**config.mk**
```make
export PLATFORM = asap7
export DESIGN_NAME = core_hazard_flat
export DESIGN_NICKNAME = d
export VERILOG_FILES = /design/src/rtl/core_hazard_if.sv /design/src/rtl/core_hazard.sv /design/src/flat_wrapper.sv
export SDC_FILE = /design/constraint.sdc
export NUM_CORES = 1
export LEC_CHECK = 0
export ABC_CLOCK_PERIOD_IN_PS = 290
export BUFFER_PORTS_ARGS = -buffer_cell BUFx2_ASAP7_75t_R
export CORE_UTILIZATION = 50
export CORNER = TC
export DETAILED_ROUTE_END_ITERATION = 10
export HOLD_SLACK_MARGIN = 3.0
export PLACE_DENSITY = 0.78
export SYNTH_ARGS = -nofsm -noshare
export SYNTH_HDL_FRONTEND = slang
export SYNTH_SLANG_ARGS = --single-unit
```
**constraint.sdc**
```tcl
# times in ps, capacitances in fF
create_clock -name clk -period 290 [get_ports clk]
set_input_delay 43.5 -clock clk [delete_from_list [all_inputs] [get_ports clk]]
set_output_delay 43.5 -clock clk [all_outputs]
set_load 10 [all_outputs]
```
**src/rtl/core_hazard_if.sv**
```systemverilog
// Decode-to-hazard-unit bundle: issue request fields, writeback retire, branch resolve,
// and the stall/flush/scoreboard view returned to decode.
interface core_hazard_if;
  logic       issue_valid;
  logic       uses_ra;
  logic       uses_rb;
  logic [2:0] ra;
  logic [2:0] rb;
  logic       writeback;
  logic [2:0] rd;
  logic       mul;
  logic       wb_valid;
  logic [2:0] wb_rd;
  logic       branch_taken;
  logic       stall;
  logic       flush;
  logic [7:0] pending;
  logic       mul_busy;

  modport master (
    output issue_valid, uses_ra, uses_rb, ra, rb, writeback, rd, mul,
           wb_valid, wb_rd, branch_taken,
    input  stall, flush, pending, mul_busy
  );

  modport slave (
    input  issue_valid, uses_ra, uses_rb, ra, rb, writeback, rd, mul,
           wb_valid, wb_rd, branch_taken,
    output stall, flush, pending, mul_busy
  );
endinterface

```
**src/rtl/core_hazard.sv**
```systemverilog
// Decode hazard unit: RAW/WAW scoreboard, multiplier occupancy, branch flush sequencer.
// stall is combinational in the issue cycle; flush/pending/mul_busy update one edge later.
module core_hazard #(
  parameter int MUL_CYCLES   = 3,
  parameter int FLUSH_CYCLES = 2
) (
  input logic         clk,
  input logic         rst_n,
  core_hazard_if.slave hz
);

  localparam logic [2:0] MUL_LOAD   = 3'(MUL_CYCLES);
  localparam logic [1:0] FLUSH_LOAD = 2'(FLUSH_CYCLES - 1);

  typedef enum logic {IDLE, FLUSH} state_t;

  state_t     state_q, state_d;
  logic [1:0] fcnt_q, fcnt_d;
  logic [2:0] mcnt_q;
  logic [7:0] pend_q, pend_d;
  logic [7:0] set_vec, clr_vec;
  logic       raw, waw, structural;
  logic       accept;
  logic       flush_w, stall_w, busy_w;

  assign busy_w     = (mcnt_q != 3'd0);
  // pend_q[0] is held at 0, so index 0 can never raise a hazard.
  assign raw        = (hz.uses_ra & pend_q[hz.ra]) | (hz.uses_rb & pend_q[hz.rb]);
  assign waw        = hz.writeback & pend_q[hz.rd];
  assign structural = hz.mul & busy_w;
  assign stall_w    = rst_n & hz.issue_valid & ~flush_w & (raw | waw | structural);
  assign accept     = hz.issue_valid & ~stall_w & ~flush_w;

  // Flush sequencer: state register.
  always_ff @(posedge clk or negedge rst_n) begin
    if (!rst_n) begin
      state_q <= IDLE;
      fcnt_q  <= 2'd0;
    end else begin
      state_q <= state_d;
      fcnt_q  <= fcnt_d;
    end
  end

  // Flush sequencer: next state. A branch seen while flushing restarts the count.
  always_comb begin
    state_d = state_q;
    fcnt_d  = fcnt_q;
    case (state_q)
      IDLE: begin
        if (hz.branch_taken) begin
          state_d = FLUSH;
          fcnt_d  = FLUSH_LOAD;
        end
      end
      FLUSH: begin
        if (hz.branch_taken) begin
          fcnt_d = FLUSH_LOAD;
        end else if (fcnt_q == 2'd0) begin
          state_d = IDLE;
        end else begin
          fcnt_d = fcnt_q - 2'd1;
        end
      end
      default: begin
        state_d = IDLE;
        fcnt_d  = 2'd0;
      end
    endcase
  end

  // Flush sequencer: outputs.
  always_comb begin
    flush_w = (state_q == FLUSH);
  end

  // Set wins over a same-cycle clear of the same register.
  always_comb begin
    set_vec = 8'h00;
    clr_vec = 8'h00;
    if (accept && hz.writeback) begin
      set_vec = 8'b1 << hz.rd;
    end
    if (hz.wb_valid) begin
      clr_vec = 8'b1 << hz.wb_rd;
    end
    pend_d = ((pend_q & ~clr_vec) | set_vec) & 8'hFE;
  end

  always_ff @(posedge clk or negedge rst_n) begin
    if (!rst_n) begin
      pend_q <= 8'h00;
    end else begin
      pend_q <= pend_d;
    end
  end

  always_ff @(posedge clk or negedge rst_n) begin
    if (!rst_n) begin
      mcnt_q <= 3'd0;
    end else if (accept && hz.mul) begin
      mcnt_q <= MUL_LOAD;
    end else if (mcnt_q != 3'd0) begin
      mcnt_q <= mcnt_q - 3'd1;
    end
  end

  assign hz.stall    = stall_w;
  assign hz.flush    = flush_w;
  assign hz.pending  = pend_q;
  assign hz.mul_busy = busy_w;

endmodule
```
**src/flat_wrapper.sv**
```systemverilog
// flat-port wrapper written by rule: the top's interface ports become plain ports
module core_hazard_flat 
#(
  parameter int MUL_CYCLES   = 3,
  parameter int FLUSH_CYCLES = 2
)
  (clk, rst_n, hz_issue_valid, hz_uses_ra, hz_uses_rb, hz_ra, hz_rb, hz_writeback, hz_rd, hz_mul, hz_wb_valid, hz_wb_rd, hz_branch_taken, hz_stall, hz_flush, hz_pending, hz_mul_busy);
  core_hazard_if hz_i ();
  input logic clk;
  input logic rst_n;
  input wire logic [$bits(hz_i.issue_valid)-1:0] hz_issue_valid;
  input wire logic [$bits(hz_i.uses_ra)-1:0] hz_uses_ra;
  input wire logic [$bits(hz_i.uses_rb)-1:0] hz_uses_rb;
  input wire logic [$bits(hz_i.ra)-1:0] hz_ra;
  input wire logic [$bits(hz_i.rb)-1:0] hz_rb;
  input wire logic [$bits(hz_i.writeback)-1:0] hz_writeback;
  input wire logic [$bits(hz_i.rd)-1:0] hz_rd;
  input wire logic [$bits(hz_i.mul)-1:0] hz_mul;
  input wire logic [$bits(hz_i.wb_valid)-1:0] hz_wb_valid;
  input wire logic [$bits(hz_i.wb_rd)-1:0] hz_wb_rd;
  input wire logic [$bits(hz_i.branch_taken)-1:0] hz_branch_taken;
  output wire logic [$bits(hz_i.stall)-1:0] hz_stall;
  output wire logic [$bits(hz_i.flush)-1:0] hz_flush;
  output wire logic [$bits(hz_i.pending)-1:0] hz_pending;
  output wire logic [$bits(hz_i.mul_busy)-1:0] hz_mul_busy;
  assign hz_i.issue_valid = hz_issue_valid;
  assign hz_i.uses_ra = hz_uses_ra;
  assign hz_i.uses_rb = hz_uses_rb;
  assign hz_i.ra = hz_ra;
  assign hz_i.rb = hz_rb;
  assign hz_i.writeback = hz_writeback;
  assign hz_i.rd = hz_rd;
  assign hz_i.mul = hz_mul;
  assign hz_i.wb_valid = hz_wb_valid;
  assign hz_i.wb_rd = hz_wb_rd;
  assign hz_i.branch_taken = hz_branch_taken;
  assign hz_stall = hz_i.stall;
  assign hz_flush = hz_i.flush;
  assign hz_pending = hz_i.pending;
  assign hz_mul_busy = hz_i.mul_busy;
  core_hazard #(.MUL_CYCLES(MUL_CYCLES), .FLUSH_CYCLES(FLUSH_CYCLES)) u_core (.clk(clk), .rst_n(rst_n), .hz(hz_i));
endmodule
```
==> results of run 1 <==
## sequential cells by signal, indices dropped and copies added (netlist names)
signal,count
u_core.hz.flush,1
u_core.fcnt_q,2
u_core.mcnt_q,3
u_core.hz.pending,7
## power by group through the flow
stage	combinational (mW)	clock, mW	sequential (mW)
after floorplan	0.0680	0	0.0550
after global placement	0.0892	0	0.0553
after detailed placement	0.0900	0	0.0555
after CTS	0.0904	0.0321	0.0543
after global routing	0.0933	0.0338	0.0547
final	0.0902	0.0315	0.0542
## metal layers
| metal | up-vias | track usage |
|---|---|---|
| M1 | 469 | - |
| M2 | 627 | 0.133 |
| M3 | 95 | 0.147 |
| M4 | 26 | 0.0309 |
| M5 | 0 | 0.0382 |
| M6 | 0 | 0 |
| M7 | - | 0 |
## timing repair
action,4_1_cts,5_1_grt
resized for setup,3,0
endpoints found under the setup margin,1,1
hold buffers,0,0
pin swaps,2,1
## kinds of logic (layout without fill, tap and decap cells)
group,count (synthesis),after routing
compound gates,28,28
buf+inv,27,64
other cells,2,14
flops,13,13
simple gates,40,40
## synthesized netlist by cell type
cell / instances
INVx1_ASAP7_75t_R: 20
DFFASRHQNx1_ASAP7_75t_R: 13
NAND2x1_ASAP7_75t_R: 13
OA211x2_ASAP7_75t_R: 10
OR3x1_ASAP7_75t_R: 7
AO32x2_ASAP7_75t_R: 6
NOR2x1_ASAP7_75t_R: 6
AND3x1_ASAP7_75t_R: 5
AND2x2_ASAP7_75t_R: 4
AO21x1_ASAP7_75t_R: 3
BUFx6f_ASAP7_75t_R: 3
INVx2_ASAP7_75t_R: 3
OR4x1_ASAP7_75t_R: 3
OA31x2_ASAP7_75t_R: 2
AND4x1_ASAP7_75t_R: 1
AO221x1_ASAP7_75t_R: 1
AO221x2_ASAP7_75t_R: 1
AO31x2_ASAP7_75t_R: 1
AO32x1_ASAP7_75t_R: 1
AO33x2_ASAP7_75t_R: 1
AOI211x1_ASAP7_75t_R: 1
AOI22x1_ASAP7_75t_R: 1
BUFx2_ASAP7_75t_R: 1
NAND3x1_ASAP7_75t_R: 1
TIEHIx1_ASAP7_75t_R: 1
TIELOx1_ASAP7_75t_R: 1
## worst max-delay path, stage by stage, from the launching register on
cell                     delay, ps
DFFASRHQNx1_ASAP7_75t_R         77
NAND2x1_ASAP7_75t_R             13
OA211x2_ASAP7_75t_R             36
OR3x1_ASAP7_75t_R               32
NAND3x1_ASAP7_75t_R             18
AO31x2_ASAP7_75t_R              29
NOR2x2_ASAP7_75t_R              11
BUFx6f_ASAP7_75t_R              24
## metrics by stage
step	power, mW	setup WS, ps	util
floorplan	0.123	4.60	-
global placement	0.145	-1.02	0.669
detailed placement	0.146	-2.00	0.669
CTS	0.177	-39.1	0.683
global route	0.182	-47.4	0.683
finish	0.176	-38.1	0.683
## path summary, 6_finish.rpt
| check | end | cells past startpoint | startpoint | slack, ps |
|---|---|---|---|---|
| max | hz_stall | 7 | u_core.hz.pending[7] | -38 |
| min | u_core.hz.pending[6] | 2 | rst_n | 11 |
| max reg2reg | u_core.mcnt_q[0] | 7 | u_core.hz.pending[7] | 21 |
| min reg2reg | u_core.mcnt_q[2] | 1 | u_core.mcnt_q[2] | 65 |
| max in group asynchronous | u_core.fcnt_q[1] | 2 | rst_n | 260 |
| min in group clk | u_core.hz.flush | 3 | hz_branch_taken | 21 |
## area by class of cell
type	instances	area (µm²)
clock buffer	4	0.292
fill	156	8.53
inverter	23	1.06
multi-input combinational	68	7.46
sequential	13	4.93
tap	38	1.11
tie	14	0.612
timing repair buffer	37	2.87
## cell usage in the layout, fill, tap and decap left out, types with 2 or more instances in the layout
cell type / instances
OA31x2_ASAP7_75t_R: 2
NAND2x1_ASAP7_75t_R: 13
AND2x2_ASAP7_75t_R: 4
NOR2x1_ASAP7_75t_R: 5
AO21x1_ASAP7_75t_R: 3
OR4x1_ASAP7_75t_R: 3
OR3x1_ASAP7_75t_R: 7
DFFASRHQNx1_ASAP7_75t_R: 13
OA211x2_ASAP7_75t_R: 10
AO32x2_ASAP7_75t_R: 6
BUFx2_ASAP7_75t_R: 33
AND3x1_ASAP7_75t_R: 5
BUFx3_ASAP7_75t_R: 7
TIEHIx1_ASAP7_75t_R: 13
INVx1_ASAP7_75t_R: 19
INVx2_ASAP7_75t_R: 4
==> results list, run 1 <==
* Outcome: finished, violations left
- Violations in the final reports: setup timing
- Total Neg Setup Slack: -38.1 ps
* Iteration-0 DRC count of the detailed router: 38
- Weighted congestion reported at the end of routability-driven placement: ~0.50
- Area of all placed cells without fillers: 18.3 µm²
* Net switching component of the power: a little over 0.08 mW
* Ports: 32
- In the final layout, the share of cells above drive strength 1 is 0.447.
* Overall die area: 53.1 µm²
- For this run, the number of Yosys warnings is 1.
- Share of the yosys chip area belonging to registers: 0.352
- Of the total synthesized cell area, the portion taken by XOR and XNOR cells is 0.
- Maximum fanout along the worst path: 4
- Counting along the longest clock path gives a buffer depth of 2.
- TritonRoute pass-1 iters: 2
- Cell Area, Placed: 18.0 µm²
* Overall overflow remaining after global route: 0
- After detailed routing, the M3 layer carries 144 µm of wire.
- Number of I/O port buffers: 30
- After detailed routing, no signal wire sits above M5.
* Via density per instance: 6.18
- STA classifies the critical path endpoint as an output port.
* Die height: about 7.3 µm
- Largest vdd supply drop: approximately 0.006 V
* M2 wire length: ~90 µm
- The internal power of the cells totals ~0.094 mW.
* Drt total wl: slightly below 300 µm
* Leakage power: 12.5 nW
* Total number of placement rows: 19
* Net switching share of the total power: 0.464
- Setup slack after layout: -38.1 ps
* Residual DRC: 0
- Required time at the endpoint of the critical path: around 250 ps
- Including well taps, the total number of placed cells is around 190.
- Number of max-cap violations: 0
* Clock Skew: roughly 3.0 ps
* Post-synthesis adder-cell area fraction: 0
* Shortest clock period the worst path allows after layout: 328 ps
* Routed vias: 1217
* Avg Synthesized Cell Area: 0.127 µm²
* Final hold violation count: 0
- For the worst setup path, the data arrival time is roughly 280 ps.
- Clock root buffer: BUFx2_ASAP7_75t_R
- The finished layout holds between 150 and 200 standard cells, fillers aside.
- Summing every instance area after synthesis gives 14.0 µm².
- Tightest Pin Transition: 56.7 ps
* Maximum achievable frequency: 3050 MHz
- Clock Latency Late Sink: about 42 ps
- Sequential share of power: 0.308
- In this run the remaining antenna-violating nets after routing total 0.
* Final hold slack: between 10 and 15 ps
- Clock slew at reported path FFs: 25 ps
- Of the available clock period, the critical path in the final layout requires 1.13.
- STA classifies the critical path startpoint as a flop.
- The final layout contains around 180 nets.
- Floorplan core area: 26.9 µm²
* Antenna cell count: 0
* Clock tree from TritonCTS: built
* Worst-case headroom to the max-slew limit: 0.823
- Detailed Place HPWL: around 240 µm
- Slew Viols, Final: 0
- Type of the setup path with the least slack: reg -> out
* Synth area leaders: DFFASRHQNx1_ASAP7_75t_R (35%), OA211x2_ASAP7_75t_R (8.3%), NAND2x1_ASAP7_75t_R (8.1%)
* Average wire per standard cell: between 1 and 1.5 µm
* CTS sink cnt: 13
* Synth top area share: 0.352
- The min-delay analysis places its worst path in the category in -> async.
- Entering global routing, the biggest net connects 14 pins.
- Number of global-route vias before repair: roughly 1200
* Portion of total power attributed to the clock network: 0.179
- Main combinational cell family by area after synthesis: compound AO/OA/AOI/OAI gates
- Summed over all instances, the cell type with the most area after synthesis is DFFASRHQNx1_ASAP7_75t_R.
- Cell Pwr Density: 9590 nW/µm²
- The first global-routing pass estimated approximately 470 µm of wire.
- Total routing usage reported by global routing: 0.0710
- Of the total power, combinational logic draws 0.513.
- Flop and latch count out of synthesis: 13
* Number of buffers created by CTS: 3
- Compared with the post-synthesis result, the final layout area differs by 31.2%.
- Setup violations remaining at the end of the flow were counted as 1.
- Detailed-routed wire length on M4: 34 µm
* DIE WIDTH: 7.29 µm
* Setup repair after global routing missed its margin: yes
- In this run the number of H-tree levels came out at 1.
- Initial Util: 0.520
- Post-CTS repair timing setup buffer count: 0
- In the synthesized netlist, the number of instances is between 100 and 150.
- Fraction of the mapped netlist area in simple logic gates: 0.260
* Unique masters post-synth: 26
- The share of the synthesized area in compound gates (AO/OA/AOI/OAI) came to 0.270.
(Power assumes the default switching activity.)
==> inputs of run 2 (changes only) <==
ABC_AREA = 1   (was not set)
ABC_CLOCK_PERIOD_IN_PS = 280   (was 290)
CAP_MARGIN = 20   (was not set)
CORE_UTILIZATION = 48   (was 50)
PLACE_DENSITY = 0.77   (was 0.78)
clock period = 280 ps   (was 290 ps; I/O delays follow)
==> run 2 against run 1 <==
Effect of this change: the flow still finishes with violations (setup timing); combinational power is 61% higher; synthesized cell count up 18%; register-to-register slack got worse by 17 ps; routed wire length is 10% higher; highest routed layer unchanged; cell area is 16% higher; largest power group unchanged; critical path type unchanged; global-route usage down 0.27 points; count of clock-buffer cells in the layout stayed put.
==> results list, run 2 <==
- The run finished, with violations left.
* Violations in the final reports: setup timing
- Weighted congestion reported at the end of routability-driven placement: 0.490 (-1.6%)
- Number of I/O port buffers: 30 (unchanged)
- CTS sink cnt: 13 (unchanged)
- Setup repair after global routing missed its margin: yes
- Derived from the worst setup path, the maximum achievable clock frequency is 3340 MHz.
- In the finished design, the share of the clock period the worst path needs comes to 1.07.
* Number of buffers created by CTS: 3 (unchanged)
* Synth area leaders: DFFASRHQNx1_ASAP7_75t_R (30%), OAI21x1_ASAP7_75t_R (14%), NOR2x1_ASAP7_75t_R (10%)
* Worst path cell trace: INVx2 > NAND2x1 > AOI21x1 > NOR3x1 > OAI21x1 > OAI21x1 > INVx2 > BUFx6f
* Unique masters post-synth: 28 (+7.7%)
- Shortest clock period the worst path allows after layout: 300 ps
- The critical path in this run is classified as reg -> out.
* Worst path arrival time: 258 ps (-27 ps)
- Detailed Place HPWL: 270 µm (+13%)
- The pre-CTS setup slack is 11.5 ps (+13.5 ps).
- Clock tree from TritonCTS: built
* Antenna cell count: 0 (unchanged)
- Area of all placed cells without fillers: 21.3 µm² (+16%)
* Max reg flops: 7 (unchanged)
- Die height: 7.84 µm (+7.6%)
- Overall die area: 61.5 µm² (+16%)
- Drt total wl: 320 µm (+10%)
- The overall track demand over capacity in global routing came to 0.0683 (-0.00274).
- STA classifies the critical path endpoint as an output port.
- Avg Synthesized Cell Area: 0.126 µm² (-0.91%)
* Leakage power: 15.2 nW (+22%)
- Total Neg Setup Slack: -19.8 ps (+18.3 ps)
* Slew Viols, Final: 0 (unchanged)
- The width of the die is 7.84 µm (+7.6%).
- Logic depth of the worst setup path including buffers: 8 (+1)
- Buf/Inv on CP: 3 (+2)
- STA classifies the critical path startpoint as a flop.
- The share of flip-flops with an asynchronous set or reset after synthesis is 1.00 (unchanged).
- Total number of H-tree levels: 1 (unchanged)
* Tightest Pin Transition: 58.4 ps (+1.65 ps)
- The number of standard cells after synthesis was 130 (+18%).
- The area growth from synthesis to layout is 30.3%.
* Setup slack after layout: -19.8 ps (+18.3 ps)
- Pin count of the biggest net entering global routing: 14 (unchanged)
- Top flip-flop cell by instance count after synthesis: DFFASRHQNx1_ASAP7_75t_R
- Global-route wire length before repair: 527 µm (+12%)
- Number of global-route vias before repair: 1291 (+9.1%)
* Number of warnings printed during yosys synthesis: 1 (unchanged)
- Maximum clock insertion buffer count: 2 (unchanged)
- Most numerous cell types in the synthesized netlist: NOR2x1_ASAP7_75t_R (19), OAI21x1_ASAP7_75t_R (19), DFFASRHQNx1_ASAP7_75t_R (13), INVx1_ASAP7_75t_R (13), NAND2x1_ASAP7_75t_R (9)
* Total number of placement rows: 21 (+2)
- Clock slew at reported path FFs: 26 ps (about the same)
- Delay of the slowest critical-path stage: 83 ps (+5 ps)
- Maximum fanout along the worst path: 4 (unchanged)
- Reg2Reg Depth: 10 (+3)
- Endpoints failing setup: 1 (unchanged)
- The cell area after placement was 20.2 µm² (+12%).
- Floorplan core area: 32.8 µm² (+22%)
* Ports: 32 (unchanged)
- The overflow left after global routing was 0 (unchanged).
- Required time at the endpoint of the critical path: 238 ps (-9 ps)
* TritonRoute pass-1 iters: 2 (unchanged)
- The via count is 1239 (+1.8%).
* Largest vdd supply drop: 0.00555 V (-4.8%)
- Library cell with the largest summed area after synthesis: DFFASRHQNx1_ASAP7_75t_R
* Average wire per standard cell: 1.42 µm (-3.7%)
- The worst hold slack is 8.28 ps (-2.54 ps).
* Number of antenna-violating nets in the routed design: 0 (unchanged)
* Flop and latch count out of synthesis: 13 (unchanged)
- The post-detailed-route DRC marker count is 0 (unchanged).
- Clock Latency Late Sink: 42 ps (about the same)
- Netlist area before placement: 16.4 µm² (+17%)
- Clock Skew: 3.59 ps (+0.612 ps)
- Worst-case headroom to the max-slew limit: 0.818 (-0.00516)
- Broken down by cell family, the worst path's largest delay share belongs to flip-flops.
* Final hold violation count: 0 (unchanged)
* Number of max-cap violations: 0 (unchanged)
* Share of the yosys chip area belonging to registers: 0.301 (-0.0515)
* Hold bufs inserted after CTS: 0 (unchanged)
* Clock root buffer: BUFx2_ASAP7_75t_R
- The number of DRC markers after the initial detailed-route iteration was 13 (-66%).
- The library cell used most frequently in the layout, excluding fill and tap cells, is BUFx2_ASAP7_75t_R.
- Commonest cells after routing, fill and taps aside: BUFx2_ASAP7_75t_R (32), OAI21x1_ASAP7_75t_R (19), NOR2x1_ASAP7_75t_R (19)
- Initial Util: 0.500 (-0.0206)
- Critical-path top delay cell: DFFASRHQNx1_ASAP7_75t_R
- Via density per instance: 5.51 (-11%)
* Worst min path class: in -> async
* Cell Pwr Density: 12200 nW/µm² (+27%)
* Synth top area share: 0.301 (-0.0515)
- Layout filler cell count: 174 (+12%)
- Fraction of layout instances using a drive strength above 1: 0.361 (-0.0859)
- Net count of the finished layout: 205 (+13%)
run 2: per-layer routing:
| metal | wire, µm | global-route usage |
|---|---|---|
| M5 | 17 | 0.0231 |
| M7 | 0 | 0 |
| M6 | 0 | 0 |
| M4 | 27 | 0.0222 |
| M3 | 170 | 0.157 |
| M2 | 105 | 0.129 |
run 2: kinds of logic after synthesis:
| kind of cell | after synthesis | synth area share |
|---|---|---|
| flip-flops | 13 | 0.301 |
| XOR/XNOR | 1 | 0.00980 |
| AND/OR/NAND/NOR | 50 | 0.312 |
| other | 2 | 0.00534 |
| AO/OA/AOI/OAI | 37 | 0.252 |
| buffers and inverters | 27 | 0.120 |
run 2: layout make-up:
cell class	instances	area (µm²)	area share
Tie cell	14	0.612	0.0287
Sequential cell	13	4.93	0.231
Timing Repair Buffer	40	3.25	0.152
Tap cell	42	1.22	0.0574
Inverter	24	1.50	0.0704
Multi-Input combinational cell	88	9.39	0.440
Clock buffer	4	0.423	0.0198
run 2: path summary, 6_finish.rpt:
| kind | startpoint | to | slack, ps |
|---|---|---|---|
| max | u_core.hz.pending[5] | hz_stall | -20 |
| min | rst_n | u_core.hz.flush | 8 |
| min in group clk | hz_branch_taken | u_core.fcnt_q[1] | 14 |
| max in group asynchronous | rst_n | u_core.hz.pending[2] | 254 |
| min reg2reg | u_core.fcnt_q[1] | u_core.fcnt_q[1] | 66 |
| max reg2reg | u_core.hz.pending[5] | u_core.hz.pending[7] | 3 |
run 2: stage by stage:
stage | total power, mW | cells | util
6_report | 0.260 | 225 | 0.651
3_3_place_gp | 0.207 | 215 | 0.616
2_1_floorplan | 0.179 | 142 | -
3_5_place_dp | 0.209 | 215 | 0.616
5_1_grt | 0.267 | 225 | 0.651
4_1_cts | 0.259 | 224 | 0.647
run 2: what timing repair did:
item / CTS / global route
setup endpoints to repair: 1 / 8
pin swaps: 2 / 4
resized for setup: 3 / 2
setup buffers: 5 / 2
run 2: power breakdown:
part | leakage (nW) | internal [mW] | total (mW) | switching, mW
sequential | 2.12 | 0.0576 | 0.0706 | 0.0130
combinational | 12.6 | 0.0550 | 0.145 | 0.0896
clock | 0.512 | 0.0259 | 0.0445 | 0.0186
